[src/rtl/uart_mmio_pkg.sv]
// uart_mmio_pkg: register offsets, status bit positions and FSM state types for the UART slave
package uart_mmio_pkg;
    localparam logic [1:0] UART_REG_DATA   = 2'd0;
    localparam logic [1:0] UART_REG_STATUS = 2'd1;
    localparam logic [1:0] UART_REG_COUNT  = 2'd2;
    localparam int UART_ST_RX_READY = 0;
    localparam int UART_ST_TX_BUSY  = 1;
    localparam int UART_ST_OVERRUN  = 2;
    localparam int UART_ST_FRAMING  = 3;
    typedef enum logic [1:0] {TX_IDLE, TX_START, TX_DATA, TX_STOP} t_uart_tx_state;
    typedef enum logic [2:0] {RX_IDLE, RX_START, RX_DATA, RX_STOP, RX_WAIT} t_uart_rx_state;
endpackage

[src/rtl/uart_fifo.sv]
// uart_fifo: synchronous FIFO with wrapping pointers and a separate occupancy count
module uart_fifo #(
    parameter int WIDTH = 8,
    parameter int DEPTH = 16
) (
    input  logic                     clock,
    input  logic                     reset,
    input  logic                     i_push,
    input  logic                     i_pop,
    input  logic [WIDTH-1:0]         i_data,
    output logic [WIDTH-1:0]         o_data,
    output logic                     o_full,
    output logic                     o_empty,
    output logic [$clog2(DEPTH):0]   o_count
);
    localparam int AW = $clog2(DEPTH);
    logic [WIDTH-1:0] r_mem [DEPTH];
    logic [AW-1:0]    r_wr_ptr;
    logic [AW-1:0]    r_rd_ptr;
    logic [AW:0]      r_count;
    logic             w_push;
    logic             w_pop;
    assign o_full  = r_count == (AW+1)'(DEPTH);
    assign o_empty = r_count == '0;
    assign o_count = r_count;
    assign o_data  = r_mem[r_rd_ptr];
    assign w_push  = i_push & (~o_full | i_pop);
    assign w_pop   = i_pop & ~o_empty;
    // pointers and count; a push and pop together leave the count unchanged
    always_ff @(posedge clock or posedge reset) begin
        if (reset) begin
            r_wr_ptr <= '0;
            r_rd_ptr <= '0;
            r_count  <= '0;
        end else begin
            if (w_push) r_wr_ptr <= r_wr_ptr + AW'(1);
            if (w_pop) r_rd_ptr <= r_rd_ptr + AW'(1);
            r_count <= r_count + (AW+1)'(w_push) - (AW+1)'(w_pop);
        end
    end
    // storage needs no reset; empty entries are never presented
    always_ff @(posedge clock) begin
        if (w_push) r_mem[r_wr_ptr] <= i_data;
    end
endmodule

[src/rtl/uart_mmio.sv]
// uart_mmio: zero-wait-state memory-mapped UART with TX shifter, RX sampler, RX FIFO and level IRQ
module uart_mmio
    import uart_mmio_pkg::*;
#(
    parameter int CLOCK_HZ      = 50_000_000,
    parameter int BAUD          = 115200,
    parameter int RX_FIFO_DEPTH = 16
) (
    input  logic        clock,
    input  logic        reset,
    input  logic        select,
    input  logic [1:0]  address,
    input  logic [31:0] data_in,
    output logic [31:0] data_out,
    input  logic [3:0]  data_strobes,
    input  logic        read,
    input  logic        write,
    output logic        tx,
    input  logic        rx,
    output logic        irq
);
    localparam int BIT_TICKS = CLOCK_HZ / BAUD;
    localparam int CW = $clog2(BIT_TICKS + 1);
    localparam int AW = $clog2(RX_FIFO_DEPTH);
    localparam logic [CW-1:0] TICK_LAST = CW'(BIT_TICKS - 1);
    localparam logic [CW-1:0] TICK_HALF = CW'(BIT_TICKS / 2 - 1);
    t_uart_tx_state r_tx_state, w_tx_state_next;
    t_uart_rx_state r_rx_state, w_rx_state_next;
    logic [CW-1:0] r_tx_cnt, w_tx_cnt_next, r_rx_cnt, w_rx_cnt_next;
    logic [2:0]    r_tx_bit, w_tx_bit_next, r_rx_bit, w_rx_bit_next;
    logic [7:0]    r_tx_shift, w_tx_shift_next, r_rx_shift, w_rx_shift_next;
    logic          r_tx, w_tx_line, r_rx_meta, r_rx_sync, r_overrun, r_framing;
    logic          w_wr, w_tx_load, w_st_clr, w_pop, w_push, w_rx_done, w_rx_bad;
    logic          w_full, w_empty;
    logic [7:0]    w_head;
    logic [AW:0]   w_count;
    logic [31:0]   w_status, w_rd_data;
    logic          w_unused;
    assign w_wr      = select & write & (data_strobes == 4'b1111);
    assign w_tx_load = w_wr & (address == UART_REG_DATA) & (r_tx_state == TX_IDLE);
    assign w_st_clr  = w_wr & (address == UART_REG_STATUS);
    assign w_pop     = select & read & (address == UART_REG_DATA) & ~w_empty;
    assign w_push    = w_rx_done & (~w_full | w_pop);
    assign tx        = r_tx;
    assign irq       = ~w_empty;
    assign w_unused  = &{1'b0, data_in[31:8]};
    uart_fifo #(.WIDTH(8), .DEPTH(RX_FIFO_DEPTH)) u_fifo (
        .clock   (clock),
        .reset   (reset),
        .i_push  (w_push),
        .i_pop   (w_pop),
        .i_data  (r_rx_shift),
        .o_data  (w_head),
        .o_full  (w_full),
        .o_empty (w_empty),
        .o_count (w_count)
    );
    // TX state, bit timing and the registered line, which trails the FSM by one clock
    always_ff @(posedge clock or posedge reset) begin
        if (reset) begin
            r_tx_state <= TX_IDLE;
            r_tx_cnt   <= '0;
            r_tx_bit   <= '0;
            r_tx_shift <= '0;
            r_tx       <= 1'b1;
        end else begin
            r_tx_state <= w_tx_state_next;
            r_tx_cnt   <= w_tx_cnt_next;
            r_tx_bit   <= w_tx_bit_next;
            r_tx_shift <= w_tx_shift_next;
            r_tx       <= w_tx_line;
        end
    end
    // TX next state: each of START, 8 DATA bits and STOP lasts BIT_TICKS clocks
    always_comb begin
        w_tx_state_next = r_tx_state;
        w_tx_cnt_next   = r_tx_cnt + CW'(1);
        w_tx_bit_next   = r_tx_bit;
        w_tx_shift_next = r_tx_shift;
        w_tx_line       = 1'b1;
        case (r_tx_state)
            TX_IDLE: begin
                w_tx_cnt_next = '0;
                if (w_tx_load) begin
                    w_tx_state_next = TX_START;
                    w_tx_shift_next = data_in[7:0];
                end
            end
            TX_START: begin
                w_tx_line = 1'b0;
                if (r_tx_cnt == TICK_LAST) begin
                    w_tx_cnt_next   = '0;
                    w_tx_bit_next   = '0;
                    w_tx_state_next = TX_DATA;
                end
            end
            TX_DATA: begin
                w_tx_line = r_tx_shift[0];
                if (r_tx_cnt == TICK_LAST) begin
                    w_tx_cnt_next   = '0;
                    w_tx_shift_next = r_tx_shift >> 1;
                    w_tx_bit_next   = r_tx_bit + 3'd1;
                    w_tx_state_next = (r_tx_bit == 3'd7) ? TX_STOP : TX_DATA;
                end
            end
            TX_STOP: begin
                if (r_tx_cnt == TICK_LAST) begin
                    w_tx_cnt_next   = '0;
                    w_tx_state_next = TX_IDLE;
                end
            end
            default: w_tx_state_next = TX_IDLE;
        endcase
    end
    // RX synchroniser, RX state and sticky flags; a same-edge set beats a W1C clear
    always_ff @(posedge clock or posedge reset) begin
        if (reset) begin
            r_rx_meta  <= 1'b1;
            r_rx_sync  <= 1'b1;
            r_rx_state <= RX_IDLE;
            r_rx_cnt   <= '0;
            r_rx_bit   <= '0;
            r_rx_shift <= '0;
            r_overrun  <= 1'b0;
            r_framing  <= 1'b0;
        end else begin
            r_rx_meta  <= rx;
            r_rx_sync  <= r_rx_meta;
            r_rx_state <= w_rx_state_next;
            r_rx_cnt   <= w_rx_cnt_next;
            r_rx_bit   <= w_rx_bit_next;
            r_rx_shift <= w_rx_shift_next;
            r_overrun  <= (w_rx_done & w_full & ~w_pop) | (r_overrun & ~(w_st_clr & data_in[UART_ST_OVERRUN]));
            r_framing  <= w_rx_bad | (r_framing & ~(w_st_clr & data_in[UART_ST_FRAMING]));
        end
    end
    // RX next state: half-bit start check, then mid-bit sampling of data and stop
    always_comb begin
        w_rx_state_next = r_rx_state;
        w_rx_cnt_next   = r_rx_cnt + CW'(1);
        w_rx_bit_next   = r_rx_bit;
        w_rx_shift_next = r_rx_shift;
        w_rx_done       = 1'b0;
        w_rx_bad        = 1'b0;
        case (r_rx_state)
            RX_IDLE: begin
                w_rx_cnt_next = '0;
                if (!r_rx_sync) w_rx_state_next = RX_START;
            end
            RX_START: begin
                if (r_rx_cnt == TICK_HALF) begin
                    w_rx_cnt_next   = '0;
                    w_rx_bit_next   = '0;
                    w_rx_state_next = r_rx_sync ? RX_IDLE : RX_DATA;
                end
            end
            RX_DATA: begin
                if (r_rx_cnt == TICK_LAST) begin
                    w_rx_cnt_next   = '0;
                    w_rx_shift_next = {r_rx_sync, r_rx_shift[7:1]};
                    w_rx_bit_next   = r_rx_bit + 3'd1;
                    w_rx_state_next = (r_rx_bit == 3'd7) ? RX_STOP : RX_DATA;
                end
            end
            RX_STOP: begin
                if (r_rx_cnt == TICK_LAST) begin
                    w_rx_cnt_next   = '0;
                    w_rx_done       = r_rx_sync;
                    w_rx_bad        = ~r_rx_sync;
                    w_rx_state_next = r_rx_sync ? RX_IDLE : RX_WAIT;
                end
            end
            RX_WAIT: begin
                w_rx_cnt_next = '0;
                if (r_rx_sync) w_rx_state_next = RX_IDLE;
            end
            default: w_rx_state_next = RX_IDLE;
        endcase
    end
    // status word assembled from the flag positions
    always_comb begin
        w_status = '0;
        w_status[UART_ST_RX_READY] = ~w_empty;
        w_status[UART_ST_TX_BUSY]  = r_tx_state != TX_IDLE;
        w_status[UART_ST_OVERRUN]  = r_overrun;
        w_status[UART_ST_FRAMING]  = r_framing;
    end
    assign w_rd_data = (address == UART_REG_DATA)   ? {24'h0, w_empty ? 8'h00 : w_head} :
                       (address == UART_REG_STATUS) ? w_status :
                       (address == UART_REG_COUNT)  ? 32'(w_count) : 32'h0;
    assign data_out  = (select & read) ? w_rd_data : 32'h0;
endmodule

[config.mk]
export PLATFORM = ihp-sg13g2
export DESIGN_NAME = uart_mmio
export DESIGN_NICKNAME = d
export VERILOG_FILES = /design/src/rtl/uart_mmio_pkg.sv /design/src/rtl/uart_fifo.sv /design/src/rtl/uart_mmio.sv
export SDC_FILE = /design/constraint.sdc
export NUM_CORES = 1
export LEC_CHECK = 0
export BUFFER_PORTS_ARGS = -buffer_cell sg13g2_buf_2
export CORE_MARGIN = 25
export CORE_UTILIZATION = 40
export CTS_BUF_LIST = sg13g2_buf_8
export DETAILED_ROUTE_END_ITERATION = 16
export HOLD_SLACK_MARGIN = 0.06
export MAX_ROUTING_LAYER = Metal4
export PLACE_DENSITY = 0.57
export SLEW_MARGIN = 0
export SYNTH_ARGS = -nofsm -noshare
export SYNTH_HDL_FRONTEND = slang
export SYNTH_SLANG_ARGS = --single-unit
export TNS_END_PERCENT = 20
[constraint.sdc]
create_clock -name clock -period 3.45 [get_ports clock]
set_clock_uncertainty 0.1 [all_clocks]
set_input_delay 0.345 -clock clock [delete_from_list [all_inputs] [get_ports clock]]
set_output_delay 0.345 -clock clock [all_outputs]
set_load 0.01 [all_outputs]
==> results.ini, run 1 <==
[hold_path]
hp-class=register to register
whs_endpoint=r_rx_sync
hold_depth=0
min_from=r_rx_meta

[worst_setup_path]
worst_path_max_delay_cell=nand4_1
r2r_slack_ps=910
start_kind=register
worst-r2r-cell-count=7
rr_startpoint=r_rx_state[1]
cp_max_fo=8
crit_path_end_kind=register
critPathMaxStageDelay_ps=790
critPathKind=register to register
cp.arrival_ps=2620
timing.rr.end=u_fifo.r_mem[6][3]
crit_required_ps=3530
startpoint=r_rx_state[1]
path_cells=nand4_1 > or3_1 > nor4_2 > buf_1 > buf_1 > nand4_1 > mux2_1

[yosys]
yosys_warnings=1
ys_ff_latch=191
synth_ff_type=dfrbpq_1
synth.area.top_cells=dfrbpq_1, mux2_1, mux4_1, buf_1, nor2_1
seq_area_frac_synth_pct=54.9
synth_commonest_cells=dfrbpq_1, mux2_1, buf_1, nor2_1, mux4_1
synth_top_cell_area_share_pct=54.9
postSynthCellCount=757
syn_avg_cell_area_um2=22.5
netlist_area_mm2=0.0170
synth_top_cell_by_area=dfrbpq_1
yosysMostFrequentCell=dfrbpq_1
synth_cell_type_count=33

[grt]
antenna_found_initial=0
grt_pass1_vias=6229
overflow=0
track_usage_pct=8.14
grt_pass1_wl_um=44200
grt_max_degree=17

[die]
core_mm2=0.0420
fp.dieArea_mm2=0.0657
die_w_um=256
tap_cells=0
die-height_um=256
placementRows=54
initial_core_util_pct=40.5
pin_count=78

[clocking]
clock_path_buffers=3
clock-sinks=191
cts_buffers=49
cts_tree=done
insertion_delay_ps=310
clk_pin_slew_ps=30
h-tree-depth=5
post_cts_resized=0
cts-root-buf=buf_8

[timing]
rsz0062_at_grt=no
fin_crit_ps=2540
max_freq_mhz=393
setup_viol=0
hold_viol=0
max_slew_margin_pct=61.3
tightest_slew_ps=969
fin_crit_sh_pct=73.7
drv_fanout=1
tns_ps=0
finalMaxSlewViolations=0

[finish]
final_core_util_pct=45.4
area_growth_pct=12.1
antennaDiodeCount=0
drive_gt1_share_pct=8.37
nets=989

[drt]
drc=0
vias_per_cell=6.04
antenna_left=0
vias=5701
drt_iter0_markers=210
routedWlPerCell_um=30.1
drt-total-wl_um=28400
drt_pass1_iterations=4

[pwr]
leakagePower_nw=1540
irDropWorstVdd_mv=3.91
p_per_area_mw_per_mm2=295

[flow_run]
cap_viol_max_count=0

[run_status]
violations=max-fanout violations
status=finished with violations

[placed_design]
port-buffer-count=29
dp_hpwl_um=20100
gp_congestion=0.648

flip-flops by register name (all words and copies together), names as in the netlist, 4 cells and up:
name / cells
u_fifo.r_rd_ptr: 4
r_rx_shift: 8
r_tx_cnt: 9
u_fifo.r_mem: 128
u_fifo.o_count: 5
r_tx_shift: 8
u_fifo.r_wr_ptr: 4
r_rx_cnt: 9
per-layer routing:
layer,global-route usage [%],up-vias,routed length [µm]
Metal5,-,-,0
Metal4,0,0,301
Metal3,10.3,57,13700
Metal2,13.6,2584,14400
Metal1,-,3060,-
critical path, delay by kind of cell, from the launching register on:
family,cells,cell delay [ps]
multiplexers,1,280
AND/OR/NAND/NOR,4,1440
flip-flops,1,240
buffers and inverters,2,370
how the worst max path moves through the flow:
stage          slack, ps  depth (start not counted)            endpoint
2_1_floorplan       1650                          6         data_out[1]
3_3_place_gp         890                          7  u_fifo.r_mem[6][5]
3_5_place_dp         870                          7  u_fifo.r_mem[6][6]
4_1_cts              860                          7  u_fifo.r_mem[2][4]
5_1_grt              660                          7  u_fifo.r_mem[6][0]
6_report             910                          7  u_fifo.r_mem[6][3]
report_power, final:
group          switching [mW]  internal (mW)  total (mW)
clock network           0.622           1.04        1.66
logic                   0.268          0.514       0.782
registers              0.0802           3.10        3.18
stage by stage:
step                worst slack [ps]  instance area (µm²)  instances  hold slack (ps)  total power, mW
global placement                 887                17900        893             84.8             3.98
CTS                              862                19100        944             90.4             5.64
global route                     659                19100        944              100             5.79
detailed placement               872                17900        893             84.2             3.98
finish                           907                19100        944             90.7             5.62
floorplan                       1650                18100        907             83.6             3.87
layout by cell type (no fill, tap or decap), drive strengths merged, types with 17 or more instances in the layout:
| cell | Yosys | routed |
|---|---|---|
| dfrbpq | 191 | 191 |
| mux2 | 158 | 158 |
| buf | 101 | 136 |
| tiehi | 1 | 128 |
| nor2 | 40 | 40 |
| mux4 | 36 | 36 |
| nand2 | 32 | 32 |
| nand4 | 26 | 26 |
| o21ai | 25 | 25 |
| tielo | 1 | 24 |
| inv | 20 | 21 |
| xnor2 | 17 | 17 |
cell type report:
type                       count  area, µm²
tie                          152       1100
clock inverter                 1       5.44
multi-input combinational    443       6660
inverter                      20        109
sequential                   191       9360
timing repair buffer          88        700
clock buffer                  49       1160
fill                        2380      22900
repair_timing:
action                                 4_1_cts  5_1_grt
endpoints found under the hold margin        1        0
hold buffers                                 1        0
setup buffers                                0        0
kinds of logic (layout without fill, tap and decap cells):
kind of cell | Yosys count | after routing | synth area share (%)
mux | 194 | 194 | 24.9
flops | 191 | 191 | 54.9
simple gates | 171 | 171 | 9.01
buf+inv | 121 | 158 | 5.89
compound gates | 49 | 49 | 2.75
xor+xnor | 29 | 29 | 2.47
other cells | 2 | 152 | 0.0852
(Power assumes the default switching activity.)
==> run 2, diff against run 1 <==
- ABC_AREA: default -> 1
- PLACE_DENSITY: 0.57 -> 0.6
- clock period: 3.45 -> 2.3 ns (I/O delays scaled with it)
==> run 2 against run 1 <==
Net effect:
- the flow still finishes with violations (max-fanout violations)
- total power up 53%
- critical path depth up 2
- worst setup slack worse by 700 ps
- sequential share of layout area down 0.68 points
- core utilization up 1.8 points
- clock power up 49%
- final area up 1.4%
- worst hold slack better by 1.2 ps
- register-to-register slack worse by 430 ps
- largest cell class unchanged
- critical endpoint is now data_out[2]
==> results.ini, run 2 <==
[worst_setup_path]
start_kind=register
path_buf_inv=4  ; +2
crit_path_end_kind=output port
cp_num_cells=9  ; +2
worst-r2r-cell-count=11  ; +4
cp.arrival_ps=1760  ; -860 ps
worst_path_max_delay_cell=buf_1
path_cells=inv_1 > buf_1 > buf_1 > nand3_1 > a21oi_1 > nor3_1 > or3_1 > a21oi_1 > buf_2
cp_max_fo=8  ; unchanged
cp_top_family=buffers and inverters
critPathMaxStageDelay_ps=230  ; -560 ps
critPathKind=register to output port
crit_required_ps=1970  ; -1560 ps

[placed_design]
placed_cells=1265  ; +42%
dp_hpwl_um=23000  ; +14%
gp_congestion=0.606  ; -6.6%
port-buffer-count=29  ; unchanged

[clocking]
h-tree-depth=5  ; unchanged
clk_pin_slew_ps=30  ; about the same
postCtsSetupBuffers=0  ; unchanged
cts-root-buf=buf_8
insertion_delay_ps=310  ; about the same
cts_buffers=49  ; unchanged
cts_tree=done
clock-sinks=191  ; unchanged
clock_path_buffers=3  ; unchanged

[die]
tap_cells=0  ; unchanged
placementRows=53  ; -1.9%
pin_count=78  ; unchanged
core_mm2=0.0410  ; -2.5%
initial_core_util_pct=41.2  ; +0.63 points
fp.dieArea_mm2=0.0652  ; -0.82%
die-height_um=255  ; -0.41%
die_w_um=255  ; -0.41%

[finish]
nets=1365  ; +38%
largest_reg_flops=128  ; unchanged
reg_top3=u_fifo.r_mem x128, r_rx_cnt x9, r_tx_cnt x9
antennaDiodeCount=0  ; unchanged
regMostFlops=u_fifo.r_mem
final_common_cell=nand2_1
drive_gt1_share_pct=7.95  ; -0.41 points
area_growth_pct=14.8
instances_no_fill=1320  ; +40%
multi_input_area_mm2=0.00628  ; -5.7%
mostFrequentLayoutCells=nand2_1, dfrbpq_1, o21ai_1
n_fill_cell=2429  ; +2.1%
register_area_mm2=0.00936  ; unchanged

[timing]
fin_crit_sh_pct=90.8
max_freq_mhz=479
whs_ps=91.9  ; +1.22 ps
finalMaxSlewViolations=0  ; unchanged
setup_viol=0  ; unchanged
tightest_slew_ps=323  ; -646 ps
hold_viol=0  ; unchanged
fin_crit_ps=2090
max_slew_margin_pct=87.1  ; +26 points
rsz0062_at_grt=no
drv_fanout=1  ; unchanged
tns_ps=0  ; unchanged

[yosys]
synth_cell_type_count=30  ; -9.1%
yosysMostFrequentCell=nand2_1
synth_commonest_cells=nand2_1, dfrbpq_1, o21ai_1, nand3_1, inv_1
synth_top_cell_by_area=dfrbpq_1
yosys_warnings=1  ; unchanged
synth.area.top_cells=dfrbpq_1, nand2_1, o21ai_1, nand3_1, nand2b_1
postSynthCellCount=1077  ; +42%
ys_ff_latch=191  ; unchanged
synth_top_cell_area_share_pct=55.5  ; +0.57 points
syn_avg_cell_area_um2=15.7  ; -30%
netlist_area_mm2=0.0169  ; -1.0%
seq_area_frac_synth_pct=55.5  ; +0.57 points
synth_ff_type=dfrbpq_1

[pwr]
combPwrFrac_pct=15.9  ; +2.0 points
switching_power_mw=1.92  ; +98%
p_per_area_mw_per_mm2=444  ; +51%
seqPwrFrac_pct=55.3  ; -1.2 points
leakagePower_nw=1430  ; -7.1%
p_sw_share_pct=22.3  ; +5.1 points
clockPowerShare_pct=28.8  ; -0.8 points
irDropWorstVdd_mv=15.4  ; +290%
internal_power_mw=6.68  ; +44%

[grt]
grt_use_metal4_pct=0.159  ; +0.16 points
track_usage_pct=8.72  ; +0.58 points
use_metal3_pct=10.4  ; +0.089 points
grt_pass1_wl_um=48300  ; +9.2%
busiest_layer=Metal2
metal2_usage_pct=15.2  ; +1.6 points
grt_max_degree=17  ; unchanged
antenna_found_initial=0  ; unchanged
grt_pass1_vias=7738  ; +24%
overflow=0  ; unchanged

[drt]
drt-total-wl_um=30100  ; +6.2%
drt_iter0_markers=349  ; +66%
antenna_left=0  ; unchanged
drc=0  ; unchanged
routedWlPerCell_um=22.8  ; -24%
vias=7398  ; +30%
drt_pass1_iterations=4  ; unchanged
vias_per_cell=5.60  ; -7.2%

[flow_run]
cap_viol_max_count=0  ; unchanged

[run_status]
violations=max-fanout violations
status=finished with violations

[hold_path]
hp-class=primary input to register
hold_depth=5  ; +5

## run 2: cell count changes after synthesis, sizes merged, moves of 10 or more
cell / delta
a21oi: +34
a22oi: +18
buf: -15
inv: +55
mux2: -158
mux4: -36
nand2: +188
nand2b: +63
nand3: +70
nand4: -22
nor2: +10
nor2b: -11
nor3: +23
o21ai: +141
## run 2: tightest hold or removal path, delay by kind of cell
kind / cells / cell delay [ps]
AND/OR/NAND/NOR: 2 / 100
AO/OA/AOI/OAI: 2 / 80
buffers and inverters: 1 / 60
## run 2: timing repair
action | 4_1_cts | 5_1_grt
hold endpoints to repair | 4 | 1
hold buffers | 4 | 1
setup endpoints to repair | 0 | 5
resized for setup | 0 | 5
## run 2: final cells by class
type	instances	area share [%]
clock buffer	49	5.97
clock inverter	1	0.0281
inverter	75	2.14
multi-input combinational	723	32.4
sequential	191	48.3
tie	152	5.70
timing repair buffer	129	5.40
## run 2: path summary, 6_finish.rpt
check                      slack, ps          startpoint                  to
setup / recovery                 210  u_fifo.r_rd_ptr[1]         data_out[2]
setup reg to reg                 480       r_rx_state[1]  u_fifo.r_mem[1][5]
max in group asynchronous       1350               reset       r_rx_shift[5]
min in group asynchronous        190               reset   u_fifo.o_count[3]
hold reg to reg                   90           r_rx_meta           r_rx_sync
hold / removal                    90          data_in[5]       r_tx_shift[5]
## run 2: cells by family (layout without fill, tap and decap cells)
group                     after synthesis  count (layout)  synth area share [%]
AOI/OAI and AO/OA                     240             240                  13.2
buffers and inverters                 161             254                  7.19
xor gates and xnor gates               13              13                  1.12
and+or+nand+nor                       470             470                  22.9
other                                   2             152                0.0861
DFF                                   191             191                  55.5
## run 2: power by group through the flow
stage               clock [mW]  sequential, mW  combinational [mW]
finish                    2.48            4.76                1.36
global route              2.67            4.77                1.55
CTS                       2.52            4.76                1.34
detailed placement           0            4.80                1.33
global placement             0            4.80                1.32
floorplan                    0            4.76               0.968
## run 2: metal layers
layer | vias up | wire length (µm)
Metal5 | - | 0
Metal4 | 0 | 758
Metal3 | 93 | 13500
Metal2 | 3279 | 15800
Metal1 | 4026 | -
## run 2: metrics by stage
| stage | utilization (%) | setup WS (ps) | cell area, µm² | power [mW] |
|---|---|---|---|---|
| global route | 47.3 | 28.3 | 19400 | 8.99 |
| floorplan | - | 658 | 18000 | 5.73 |
| CTS | 47.2 | 42.2 | 19300 | 8.62 |
| global placement | 44.2 | 390 | 18100 | 6.12 |
| detailed placement | 44.2 | 394 | 18100 | 6.13 |
| finish | 47.3 | 211 | 19400 | 8.60 |
